===== src/rtl/simple_bus_arbiter.sv =====
// rtl/simple_bus_arbiter.sv - shares one memory port between the VexRiscv iBus and dBus
// dBus-priority grant with iBus starvation guard, stall lock and in-order read tag FIFO.
module simple_bus_arbiter #(
  parameter int MAX_PENDING  = 4,
  parameter int STARVE_LIMIT = 3
) (
  input  logic                           clk,
  input  logic                           reset,
  input  logic                           ibus_cmd_valid,
  output logic                           ibus_cmd_ready,
  input  logic [31:0]                    ibus_cmd_pc,
  output logic                           ibus_rsp_valid,
  output logic [31:0]                    ibus_rsp_inst,
  input  logic                           dbus_cmd_valid,
  output logic                           dbus_cmd_ready,
  input  logic                           dbus_cmd_wr,
  input  logic [31:0]                    dbus_cmd_address,
  input  logic [31:0]                    dbus_cmd_data,
  input  logic [1:0]                     dbus_cmd_size,
  output logic                           dbus_rsp_valid,
  output logic [31:0]                    dbus_rsp_data,
  output logic                           mem_cmd_valid,
  input  logic                           mem_cmd_ready,
  output logic                           mem_cmd_wr,
  output logic [31:0]                    mem_cmd_addr,
  output logic [31:0]                    mem_cmd_data,
  output logic [3:0]                     mem_cmd_mask,
  input  logic                           mem_rsp_valid,
  input  logic [31:0]                    mem_rsp_data,
  output logic [$clog2(MAX_PENDING):0]   pending_count,
  output logic                           rsp_orphan
);

  localparam int CW = $clog2(MAX_PENDING) + 1;
  localparam int PW = (MAX_PENDING > 1) ? $clog2(MAX_PENDING) : 1;
  localparam int SW = $clog2(STARVE_LIMIT + 2);

  typedef enum logic [1:0] {IDLE, LOCK_I, LOCK_D} state_e;

  state_e                 state_q, state_d;
  logic [SW-1:0]          starve_q, starve_d;
  logic [MAX_PENDING-1:0] tags_q, tags_d;
  logic [PW-1:0]          wr_ptr_q, wr_ptr_d, rd_ptr_q, rd_ptr_d;
  logic [CW-1:0]          count_q, count_d;
  logic                   orphan_q, orphan_d;

  logic       fifo_empty, fifo_full, pop, push, read_block;
  logic       ibus_pres, dbus_pres, starved, sel_d, presented, accept, head;
  logic [1:0] eff_size;
  logic [3:0] base_mask, dmask;

  function automatic logic [PW-1:0] ptr_inc(input logic [PW-1:0] p);
    if (p == PW'(MAX_PENDING - 1)) return '0;
    return p + PW'(1);
  endfunction

  assign fifo_empty = (count_q == '0);
  assign fifo_full  = (count_q == CW'(MAX_PENDING));
  assign pop        = !reset && mem_rsp_valid && !fifo_empty;
  // A pop in the same cycle frees a slot, so a full FIFO still accepts a read then.
  assign read_block = fifo_full && !pop;
  assign ibus_pres  = ibus_cmd_valid && !read_block;
  assign dbus_pres  = dbus_cmd_valid && (dbus_cmd_wr || !read_block);
  assign starved    = ibus_cmd_valid && (starve_q == SW'(STARVE_LIMIT));

  always_ff @(posedge clk) begin
    if (reset) state_q <= IDLE;
    else       state_q <= state_d;
  end

  always_comb begin
    state_d = state_q;
    case (state_q)
      IDLE:           if (mem_cmd_valid && !mem_cmd_ready) state_d = sel_d ? LOCK_D : LOCK_I;
      LOCK_I, LOCK_D: if (mem_cmd_ready) state_d = IDLE;
      default:        state_d = IDLE;
    endcase
  end

  always_comb begin
    sel_d = 1'b0;
    case (state_q)
      LOCK_I:  sel_d = 1'b0;
      LOCK_D:  sel_d = 1'b1;
      default: sel_d = dbus_pres && !(starved && ibus_pres);
    endcase
  end

  assign eff_size  = (dbus_cmd_size == 2'd3) ? 2'd2 : dbus_cmd_size;
  assign base_mask = (eff_size == 2'd0) ? 4'b0001 : (eff_size == 2'd1) ? 4'b0011 : 4'b1111;
  assign dmask     = base_mask << dbus_cmd_address[1:0];

  assign presented      = sel_d ? dbus_pres : ibus_pres;
  assign mem_cmd_valid  = !reset && presented;
  assign accept         = mem_cmd_valid && mem_cmd_ready;
  assign ibus_cmd_ready = accept && !sel_d;
  assign dbus_cmd_ready = accept && sel_d;
  assign push           = accept && (!sel_d || !dbus_cmd_wr);

  assign mem_cmd_wr   = sel_d && dbus_cmd_wr;
  assign mem_cmd_addr = sel_d ? dbus_cmd_address : ibus_cmd_pc;
  assign mem_cmd_data = sel_d ? dbus_cmd_data : 32'h0;
  assign mem_cmd_mask = sel_d ? dmask : 4'b1111;

  assign head           = tags_q[rd_ptr_q];
  assign ibus_rsp_valid = pop && !head;
  assign dbus_rsp_valid = pop && head;
  assign ibus_rsp_inst  = mem_rsp_data;
  assign dbus_rsp_data  = mem_rsp_data;
  assign pending_count  = count_q;
  assign rsp_orphan     = orphan_q;

  always_comb begin
    starve_d = starve_q;
    if (!ibus_cmd_valid || ibus_cmd_ready)
      starve_d = '0;
    else if (dbus_cmd_ready && starve_q != SW'(STARVE_LIMIT))
      starve_d = starve_q + SW'(1);
  end

  always_comb begin
    tags_d   = tags_q;
    wr_ptr_d = wr_ptr_q;
    rd_ptr_d = rd_ptr_q;
    if (push) begin
      tags_d[wr_ptr_q] = sel_d;
      wr_ptr_d         = ptr_inc(wr_ptr_q);
    end
    if (pop) rd_ptr_d = ptr_inc(rd_ptr_q);
    count_d  = count_q + CW'(push) - CW'(pop);
    orphan_d = orphan_q || (mem_rsp_valid && fifo_empty);
  end

  always_ff @(posedge clk) begin
    if (reset) begin
      starve_q <= '0;
      tags_q   <= '0;
      wr_ptr_q <= '0;
      rd_ptr_q <= '0;
      count_q  <= '0;
      orphan_q <= 1'b0;
    end else begin
      starve_q <= starve_d;
      tags_q   <= tags_d;
      wr_ptr_q <= wr_ptr_d;
      rd_ptr_q <= rd_ptr_d;
      count_q  <= count_d;
      orphan_q <= orphan_d;
    end
  end

endmodule

===== config.mk =====
export PLATFORM = asap7
export DESIGN_NAME = simple_bus_arbiter
export DESIGN_NICKNAME = d
export VERILOG_FILES = /design/src/rtl/simple_bus_arbiter.sv
export SDC_FILE = /design/constraint.sdc
export NUM_CORES = 1
export LEC_CHECK = 0
export ABC_AREA = 0
export BUFFER_PORTS_ARGS = -buffer_cell BUFx4_ASAP7_75t_R
export CORE_ASPECT_RATIO = 0.7
export CORE_MARGIN = 1
export CORE_UTILIZATION = 25
export CORNER = BC
export CTS_CLUSTER_SIZE = 28
export DETAILED_ROUTE_END_ITERATION = 8
export GPL_TIMING_DRIVEN = 0
export PLACE_DENSITY = 0.57
export SYNTH_ARGS = -nofsm -noshare
export SYNTH_HDL_FRONTEND = slang
export SYNTH_SLANG_ARGS = --single-unit

===== constraint.sdc =====
# times in ps, capacitances in fF
create_clock -name clk -period 610 [get_ports clk]
set_input_delay 30.5 -clock clk [delete_from_list [all_inputs] [get_ports clk]]
set_output_delay 30.5 -clock clk [all_outputs]
set_load 1 [all_outputs]

==> results of run 1 <==
[worst min-delay path, cell delays in order]
cell and delay [ps]:
BUFx4 17, NOR2x1 8, NAND2x1 7, AOI21x1 5
[worst max path at each step]
stage / start / endpoint / slack (ps)
6_report: pending_count[0] / mem_cmd_data[15] / 303
2_1_floorplan: pending_count[0] / mem_cmd_data[10] / 378
5_1_grt: pending_count[0] / mem_cmd_data[11] / 294
3_5_place_dp: reset / mem_cmd_data[14] / 346
4_1_cts: pending_count[0] / mem_cmd_data[14] / 304
3_3_place_gp: reset / mem_cmd_data[15] / 346
[metal layers]
metal  global-route usage  vias to the layer above  part of all wire  wire length [um]
M1                      -                     1550                 -                 -
M2                  0.162                     1739              0.31               426
M3                  0.139                      392              0.35               473
M4                 0.0789                      211              0.18               246
M5                 0.0725                        0              0.16               219
M6                      0                        0                 0                 0
M7                      0                        -                 0                 0
[report_power, final]
group | internal [mW] | switching [mW]
Combinational | 0.0954 | 0.0488
Clock | 0.0139 | 0.0133
Sequential | 0.0452 | 0.00192
[cells by family after synthesis]
kind of cell	share of synthesized area
XOR/XNOR	0.00991
AND/OR/NAND/NOR	0.368
AO/OA/AOI/OAI	0.244
buffers and inverters	0.225
flip-flops	0.153
[stage by stage]
step	setup WS (ps)	instance area [um2]	hold WS, ps	utilization	power [mW]
3_5_place_dp	346	59.5	44.1	0.478	0.194
4_1_cts	304	59.9	18.9	0.481	0.220
3_3_place_gp	346	59.5	43.5	0.478	0.194
5_1_grt	294	59.9	19.8	0.481	0.226
2_1_floorplan	378	32.4	38.6	-	0.116
6_report	303	59.9	19.3	0.481	0.219
[final cells by class]
class	count	area (um2)	area share
inverter	19	0.831	0.0139
multi-input combinational	204	20.1	0.336
sequential	17	4.96	0.0828
buffer	85	6.46	0.108
tap	68	1.98	0.0331
clock buffer	4	0.379	0.00633
timing repair buffer	246	25.1	0.419
[layout by cell type, fill, tap and decap left out, types with 6 or more instances in the layout]
cell type  count
NOR2x1        11
DFFHQNx1      17
BUFx2         80
OA211x2        6
AND2x2        39
OR4x1          7
AO21x1        41
INVx1         19
OR3x1          6
BUFx4        249
AND3x1        41
NAND2x1       13
[state kept, by name, summed over array words and instances (netlist names)]
register and cells:
tags_q 4, pending_count 3, starve_q 3, rd_ptr_q 2, state_q 2, wr_ptr_q 2, rsp_orphan 1
==> impl_metrics.tcl, run 1 <==
set metrics [dict create \
    synthArstFlopShare 0 \
    fin_tns_setup_ps 0 \
    drc 0 \
    cts_buffers 3 \
    io_pins 279 \
    firstDrtPassIters 3 \
    htreeDepth 1 \
    nets 713 \
    num_vias 3892 \
    drive_above_1_share 0.694 \
    synth_area_per_cell_um2 0.0996 \
    grt_overflow_total 0 \
    clock_path_buffers 2 \
    r2r_slack_ps 377 \
    status "finished, final reports clean" \
    worstMarginPinSlew_ps 70.3 \
    synth_fp_nets 462 \
    fmax_mhz 3260 \
    wl_mm 1.37 \
    reg2reg_depth 7 \
    r2r_end "pending_count[2]" \
    cts_tree "done" \
    critPathMaxStageDelay_ps 38 \
    fillers 693 \
    grt_pass1_vias 3839 \
    postCtsResizedCells 0 \
    ys_ff_latch 17 \
    cp-start-kind "register" \
    netlist.top_cell.by_area "BUFx2" \
    start_util 0.260 \
    relSlewSlack 0.780 \
    dp.cells 639 \
    cap_violations 0 \
    grt_use_total 0.0894 \
    crit_chain "BUFx6f > AND2x4 > OA211x2 > AO211x2 > NAND2x1 > BUFx3 > BUFx2 > AND2x2 > BUFx4" \
    final_cells 643 \
    min_path_cells 4 \
    period_minus_slack_ps 307 \
    holdCritStartpoint "mem_cmd_ready" \
    diodes 0 \
    drtAntennaViolNets 0 \
    cp_slowest_cell "DFFHQNx1" \
    areaGrowthSynthToFinish_pct 84.8 \
    end_kind "output port" \
    drt_iter0_markers 61 \
    yosysWarnings 1 \
    postCtsSetupBuffers 0 \
    cts_root_buffer "BUFx4" \
    cts.sinks 17 \
    die-area_um2 180 \
    synth.yosys.seq_area_share 0.153 \
    rsz0062_at_grt "false" \
    hold_class "in2reg" \
    post-dp-hpwl_mm 1.24 \
    gp_congestion 0.603 \
    synthesis.area_um2 32.4 \
    num_rows 34 \
    clk_latency_ps 38 \
    netlist.area_leader.share 0.178 \
    arrival_ps 277 \
    p_leak_nw 40.9 \
    wl_per_cell_um 2.12 \
    ys.flop_type "DFFHQNx1" \
    finalHoldViolCount 0 \
    yosysMostFrequentCell "BUFx2" \
    setup_viol 0 \
    rr_startpoint "pending_count[0]" \
    syn_inst 325 \
    die-height_um 11.5 \
    period_share 0.504 \
    core-area_um2 124 \
    finalClockSkew_ps 1.62 \
    cts_hold_buffers 0 \
    crit_type "reg2out" \
    cp.depth 9 \
    ys_types 32 \
    cp_num_buf_inv 4 \
    p_per_area_nw_per_um2 3650 \
    slew_violations 0 \
    crit_required_ps 580 \
    die_x_um 15.6 \
    hold_end "state_q[0]" \
    viasPerCell 6.05 \
    grt_pass1_wl_mm 2.03 \
    vdd.ir_drop.worst_v 0.00121 \
    grt_max_degree 11 \
    port_buffers 246 \
    yosys-top-cells-count "BUFx2 (79), AND3x1 (41), AO21x1 (41), AND2x2 (39), INVx1 (19)" \
    cp_max_fo 10 \
    synth_area_leaders "BUFx2 (18%), DFFHQNx1 (15%), AND3x1 (11%)" \
    cts.clk_slew.worst_paths_ps 15 \
    cp_top_family "buffers and inverters" \
]
Note: power is estimated with default switching activity, not from simulation.
==> run 2: changes to the inputs <==
- clock period: 610 -> 288 ps (I/O delays scaled with it)
==> run 2 against run 1 <==
  * Non-clock buffer count is 1 higher
  * Power is 110% higher
  * Register-to-register slack worse by 330 ps
  * Clock skew hardly changed
  * Count of clock-buffer cells in the layout stayed put
  * Sequential cell count stayed put
  * Via count is 0.28% higher
  * Final area is 0.17% higher
  * Global-route usage hardly changed
==> impl_metrics.tcl, run 2 (synthesis results as in run 1) <==
set metrics [dict create \
    status "finished, final reports clean" \
    start_util 0.260 \
    worstMarginPinSlew_ps 69.2 \
    cts_root_buffer "BUFx4" \
    nets 714 \
    p_per_area_nw_per_um2 7740 \
    cp_top_family "buffers and inverters" \
    cp-start-kind "register" \
    hold_class "in2reg" \
    gp_congestion 0.603 \
    num_rows 34 \
    cap_violations 0 \
    grt_pass1_wl_mm 2.03 \
    cp_num_buf_inv 4 \
    num_vias 3903 \
    largest_reg_flops 4 \
    io_pins 279 \
    critPathMaxStageDelay_ps 38 \
    htreeDepth 1 \
    final_common_cell "BUFx4" \
    drive_above_1_share 0.694 \
    rsz0062_at_grt "false" \
    wl_per_cell_um 2.13 \
    grt_use_total 0.0897 \
    drt_iter0_markers 73 \
    grt_overflow_total 0 \
    fin_tns_setup_ps 0 \
    p_leak_nw 41.0 \
    clock_path_buffers 2 \
    clk_latency_ps 38 \
    die-area_um2 180 \
    crit_type "reg2out" \
    viasPerCell 6.06 \
    grt_max_degree 11 \
    relSlewSlack 0.784 \
    wl_mm 1.37 \
    die-height_um 11.5 \
    arrival_ps 264 \
    drtAntennaViolNets 0 \
    period_minus_slack_ps 278 \
    post-dp-hpwl_mm 1.24 \
    areaGrowthSynthToFinish_pct 85.1 \
    die_x_um 15.6 \
    core-area_um2 124 \
    hold_slack_ps 3.08 \
    crit_chain "BUFx6f > AND2x4 > OA211x2 > AO211x2 > NAND2x1 > BUFx3 > BUFx2 > AND2x2 > BUFx4" \
    fmax_mhz 3600 \
    cts.sinks 17 \
    fillers 691 \
    diodes 0 \
    finalClockSkew_ps 1.60 \
    vdd.ir_drop.worst_v 0.00257 \
    regMostFlops "tags_q" \
    cp_slowest_cell "DFFHQNx1" \
    final_cell_mix "BUFx4 (249), BUFx2 (79), AO21x1 (41), AND3x1 (41), AND2x2 (39)" \
    end_kind "output port" \
    setup_viol 0 \
    cts_tree "done" \
    crit_required_ps 274 \
    finalHoldViolCount 0 \
    firstDrtPassIters 3 \
    cts_buffers 3 \
    cp_max_fo 10 \
    drc 0 \
    grt_pass1_vias 3847 \
    period_share 0.965 \
    slew_violations 0 \
    cts.clk_slew.worst_paths_ps 15 \
    port_buffers 246 \
]
run 2: cell types whose count changed in the layout (fill, tap and decap cells not counted):
| cell | previous run | this run |
|---|---|---|
| BUFx2 | 80 | 79 |
| BUFx3 | 3 | 5 |
run 2: where the power goes:
part | internal (mW) | switching (mW)
Clock | 0.0294 | 0.0283
Combinational | 0.203 | 0.104
Sequential | 0.0958 | 0.00407
Total | 0.328 | 0.136
run 2: per-layer routing:
| layer | routed length [um] | part of all wire | up-vias | global-route usage |
|---|---|---|---|---|
| M1 | - | - | 1552 | - |
| M2 | 429 | 0.31 | 1740 | 0.164 |
| M3 | 474 | 0.35 | 400 | 0.139 |
| M4 | 247 | 0.18 | 211 | 0.0789 |
| M5 | 219 | 0.16 | 0 | 0.0725 |
| M6 | 0 | 0 | 0 | 0 |
| M7 | 0 | 0 | - | 0 |
run 2: timing repair:
item                                    in CTS  in global routing
hold buffers                                 0                  0
hold endpoints to repair                     0                  0
endpoints found under the setup margin      23                  0
setup buffers                                1                  0
resized for setup                            1                  0
run 2: final cells by class:
| cell class | count | area (um2) | share of cell area |
|---|---|---|---|
| plain buffers | 85 | 6.47 | 0.108 |
| clock buffers | 4 | 0.379 | 0.00632 |
| inverters | 19 | 0.831 | 0.0139 |
| multi-input cells | 204 | 20.1 | 0.336 |
| flip-flops and latches | 17 | 4.96 | 0.0827 |
| well taps | 68 | 1.98 | 0.0331 |
| repair buffers | 247 | 25.2 | 0.420 |
run 2: stage by stage:
step | setup WS, ps | power [mW] | cell area, um2 | utilization | cells
2_1_floorplan | 64.9 | 0.247 | 32.4 | - | 325
5_1_grt | 2.27 | 0.480 | 60.0 | 0.482 | 644
3_3_place_gp | 41.3 | 0.410 | 59.5 | 0.478 | 639
3_5_place_dp | 40.8 | 0.410 | 59.5 | 0.478 | 639
4_1_cts | 11.9 | 0.468 | 60.0 | 0.482 | 644
6_report | 9.98 | 0.464 | 60.0 | 0.482 | 644
run 2: worst reg2reg max path: stages (launching register included):
cell and delay (ps):
DFFHQNx1 38, BUFx6f 17, AND2x4 18, OA211x2 31, AO211x2 23, BUFx3 19, AOI221x1 33, OA31x2 32
AND4x2 25
run 2: final timing paths:
check                         from                to  slack [ps]  depth (start not counted)
setup / recovery  pending_count[0]   mem_cmd_data[2]          10                          9
hold / removal       mem_cmd_ready        state_q[0]           3                          4
hold reg to reg         state_q[0]        state_q[0]          44                          1
setup reg to reg  pending_count[0]  pending_count[2]          46                          8
==> run 3: changes to the inputs <==
--- a/config.mk
+++ b/config.mk
@@ -8,3 +8,2 @@
 export ABC_AREA = 0
-export BUFFER_PORTS_ARGS = -buffer_cell BUFx4_ASAP7_75t_R
 export CORE_ASPECT_RATIO = 0.7
@@ -15,4 +14,5 @@
 export DETAILED_ROUTE_END_ITERATION = 8
+export DONT_BUFFER_PORTS = 1
 export GPL_TIMING_DRIVEN = 0
-export PLACE_DENSITY = 0.57
+export PLACE_DENSITY = 0.38
 export SYNTH_ARGS = -nofsm -noshare
--- a/constraint.sdc
+++ b/constraint.sdc
@@ -4,2 +4,2 @@
 set_output_delay 14.4 -clock clk [all_outputs]
-set_load 1 [all_outputs]
+set_load 0.5 [all_outputs]
==> run 3 against run 2 <==
  * Power fell by 29%
  * Sequential power barely moved
  * First-iteration DRC count fell by 26%
  * Wire length fell by 23%
  * Sequential share of layout area rose by 5.8 points
  * Final cell count fell by 38%
  * Via count fell by 25%
  * Sequential cell count did not move
  * Critical path depth fell by 1
  * Largest power group unchanged
==> impl_metrics.tcl, run 3 (synthesis results as in run 1) <==
set metrics [dict create \
    clock_path_buffers 2 \
    multi_input_area_um2 20.1 \
    cp-start-kind "register" \
    crit_type "reg2out" \
    regMostFlops "tags_q" \
    drtAntennaViolNets 0 \
    period_share 0.951 \
    die-area_um2 180 \
    largest_reg_flops 4 \
    drive_above_1_share 0.471 \
    regArea_um2 4.96 \
    finalClockSkew_ps 1.72 \
    cts_buffers 3 \
    port_buffers 0 \
    hold_class "in2reg" \
    num_rows 34 \
    cts_root_buffer "BUFx4" \
    cts.clk_slew.worst_paths_ps 16 \
    clk_latency_ps 39 \
    m3_usage 0.101 \
    firstDrtPassIters 3 \
    grt_use_total 0.0650 \
    finalHoldViolCount 0 \
    grt.m2_usage 0.124 \
    min_path_cells 3 \
    intPower_uw 226 \
    die_x_um 15.6 \
    diodes 0 \
    areaGrowthSynthToFinish_pct 8.69 \
    wl_mm 1.05 \
    dp.cells 393 \
    postCtsSetupBuffers 0 \
    htreeDepth 1 \
    fin_tns_setup_ps 0 \
    detailed_place.area_um2 34.4 \
    grt_pass1_vias 2886 \
    total_power_uw 329 \
    hold_slack_ps 2.97 \
    final_core_util 0.283 \
    post-dp-hpwl_um 913 \
    pwr-share-clk 0.242 \
    reg2reg_depth 8 \
    cap_violations 0 \
    drc 0 \
    fillers 586 \
    use_m4 0.0657 \
    end_kind "output port" \
    viasPerCell 7.29 \
    design_area_um2 35.2 \
    io_pins 279 \
    start_util 0.260 \
    cts.sinks 17 \
    final_cell_mix "BUFx2 (83), AO21x1 (41), AND3x1 (41)" \
    final_cells 401 \
    swShare 0.314 \
    place_ws_ps 50.2 \
    comb_power_share 0.455 \
    net-switching-power_uw 103 \
    grt_overflow_total 0 \
    p_leak_nw 22.5 \
    slew_violations 0 \
    worstMarginPinSlew_ps 69.6 \
    fmax_mhz 3650 \
    crit_required_ps 274 \
    setup_viol 0 \
    final_common_cell "BUFx2" \
    busiest_layer "M2" \
    wl_per_cell_um 2.62 \
    core-area_um2 124 \
    cp_max_fo 10 \
    arrival_ps 260 \
    setup_slack_ps 14.1 \
    vdd.ir_drop.worst_v 0.00293 \
    cts_tree "done" \
    num_vias 2924 \
    grt_pass1_wl_mm 1.51 \
    p_seq_frac 0.303 \
    nets 471 \
    relSlewSlack 0.783 \
    grt_max_degree 11 \
    die-height_um 11.5 \
    gp_congestion 0.578 \
    rsz0062_at_grt "false" \
    p_per_area_nw_per_um2 9350 \
    drt_iter0_markers 54 \
    status "finished, final reports clean" \
    period_minus_slack_ps 274 \
]
[run 3: path summary, 6_finish.rpt]
kind / slack (ps) / to / startpoint
worst max-delay path: 14 / mem_cmd_data[25] / pending_count[0]
worst min register to register: 44 / state_q[0] / state_q[0]
worst max register to register: 54 / tags_q[3] / pending_count[0]
worst min-delay path: 3 / pending_count[1] / mem_rsp_valid
[run 3: layout make-up]
| class | count | share of cell area |
|---|---|---|
| Timing Repair Buffer | 4 | 0.00829 |
| Buffer | 85 | 0.184 |
| Inverter | 19 | 0.0236 |
| Tap cell | 68 | 0.0563 |
| Sequential cell | 17 | 0.141 |
| Multi-Input combinational cell | 204 | 0.572 |
| Clock buffer | 4 | 0.0153 |
[run 3: power groups by stage]
stage	clock (mW)	combinational, mW	sequential, mW
after floorplan	0	0.134	0.102
after global placement	0	0.151	0.103
after detailed placement	0	0.150	0.103
after CTS	0.0808	0.152	0.0997
after global routing	0.0833	0.157	0.0998
final	0.0796	0.150	0.0996
[run 3: what timing repair did]
action                                 CTS  global route
hold buffers                             4             0
endpoints found under the hold margin    5             0
resized for setup                        0             0
[run 3: layer usage]
layer	vias to the layer above	wire length, um
M1	1066	-
M2	1348	355
M3	360	356
M4	150	216
M5	0	123
M6	0	0
M7	-	0
[run 3: worst max-delay path, stage by stage (launching register included)]
cell and delay (ps):
DFFHQNx1 39, BUFx6f 18, AND2x4 16, OA211x2 31, AO211x2 29, NAND2x1 17, BUFx3 23, BUFx2 25
AND2x2 19
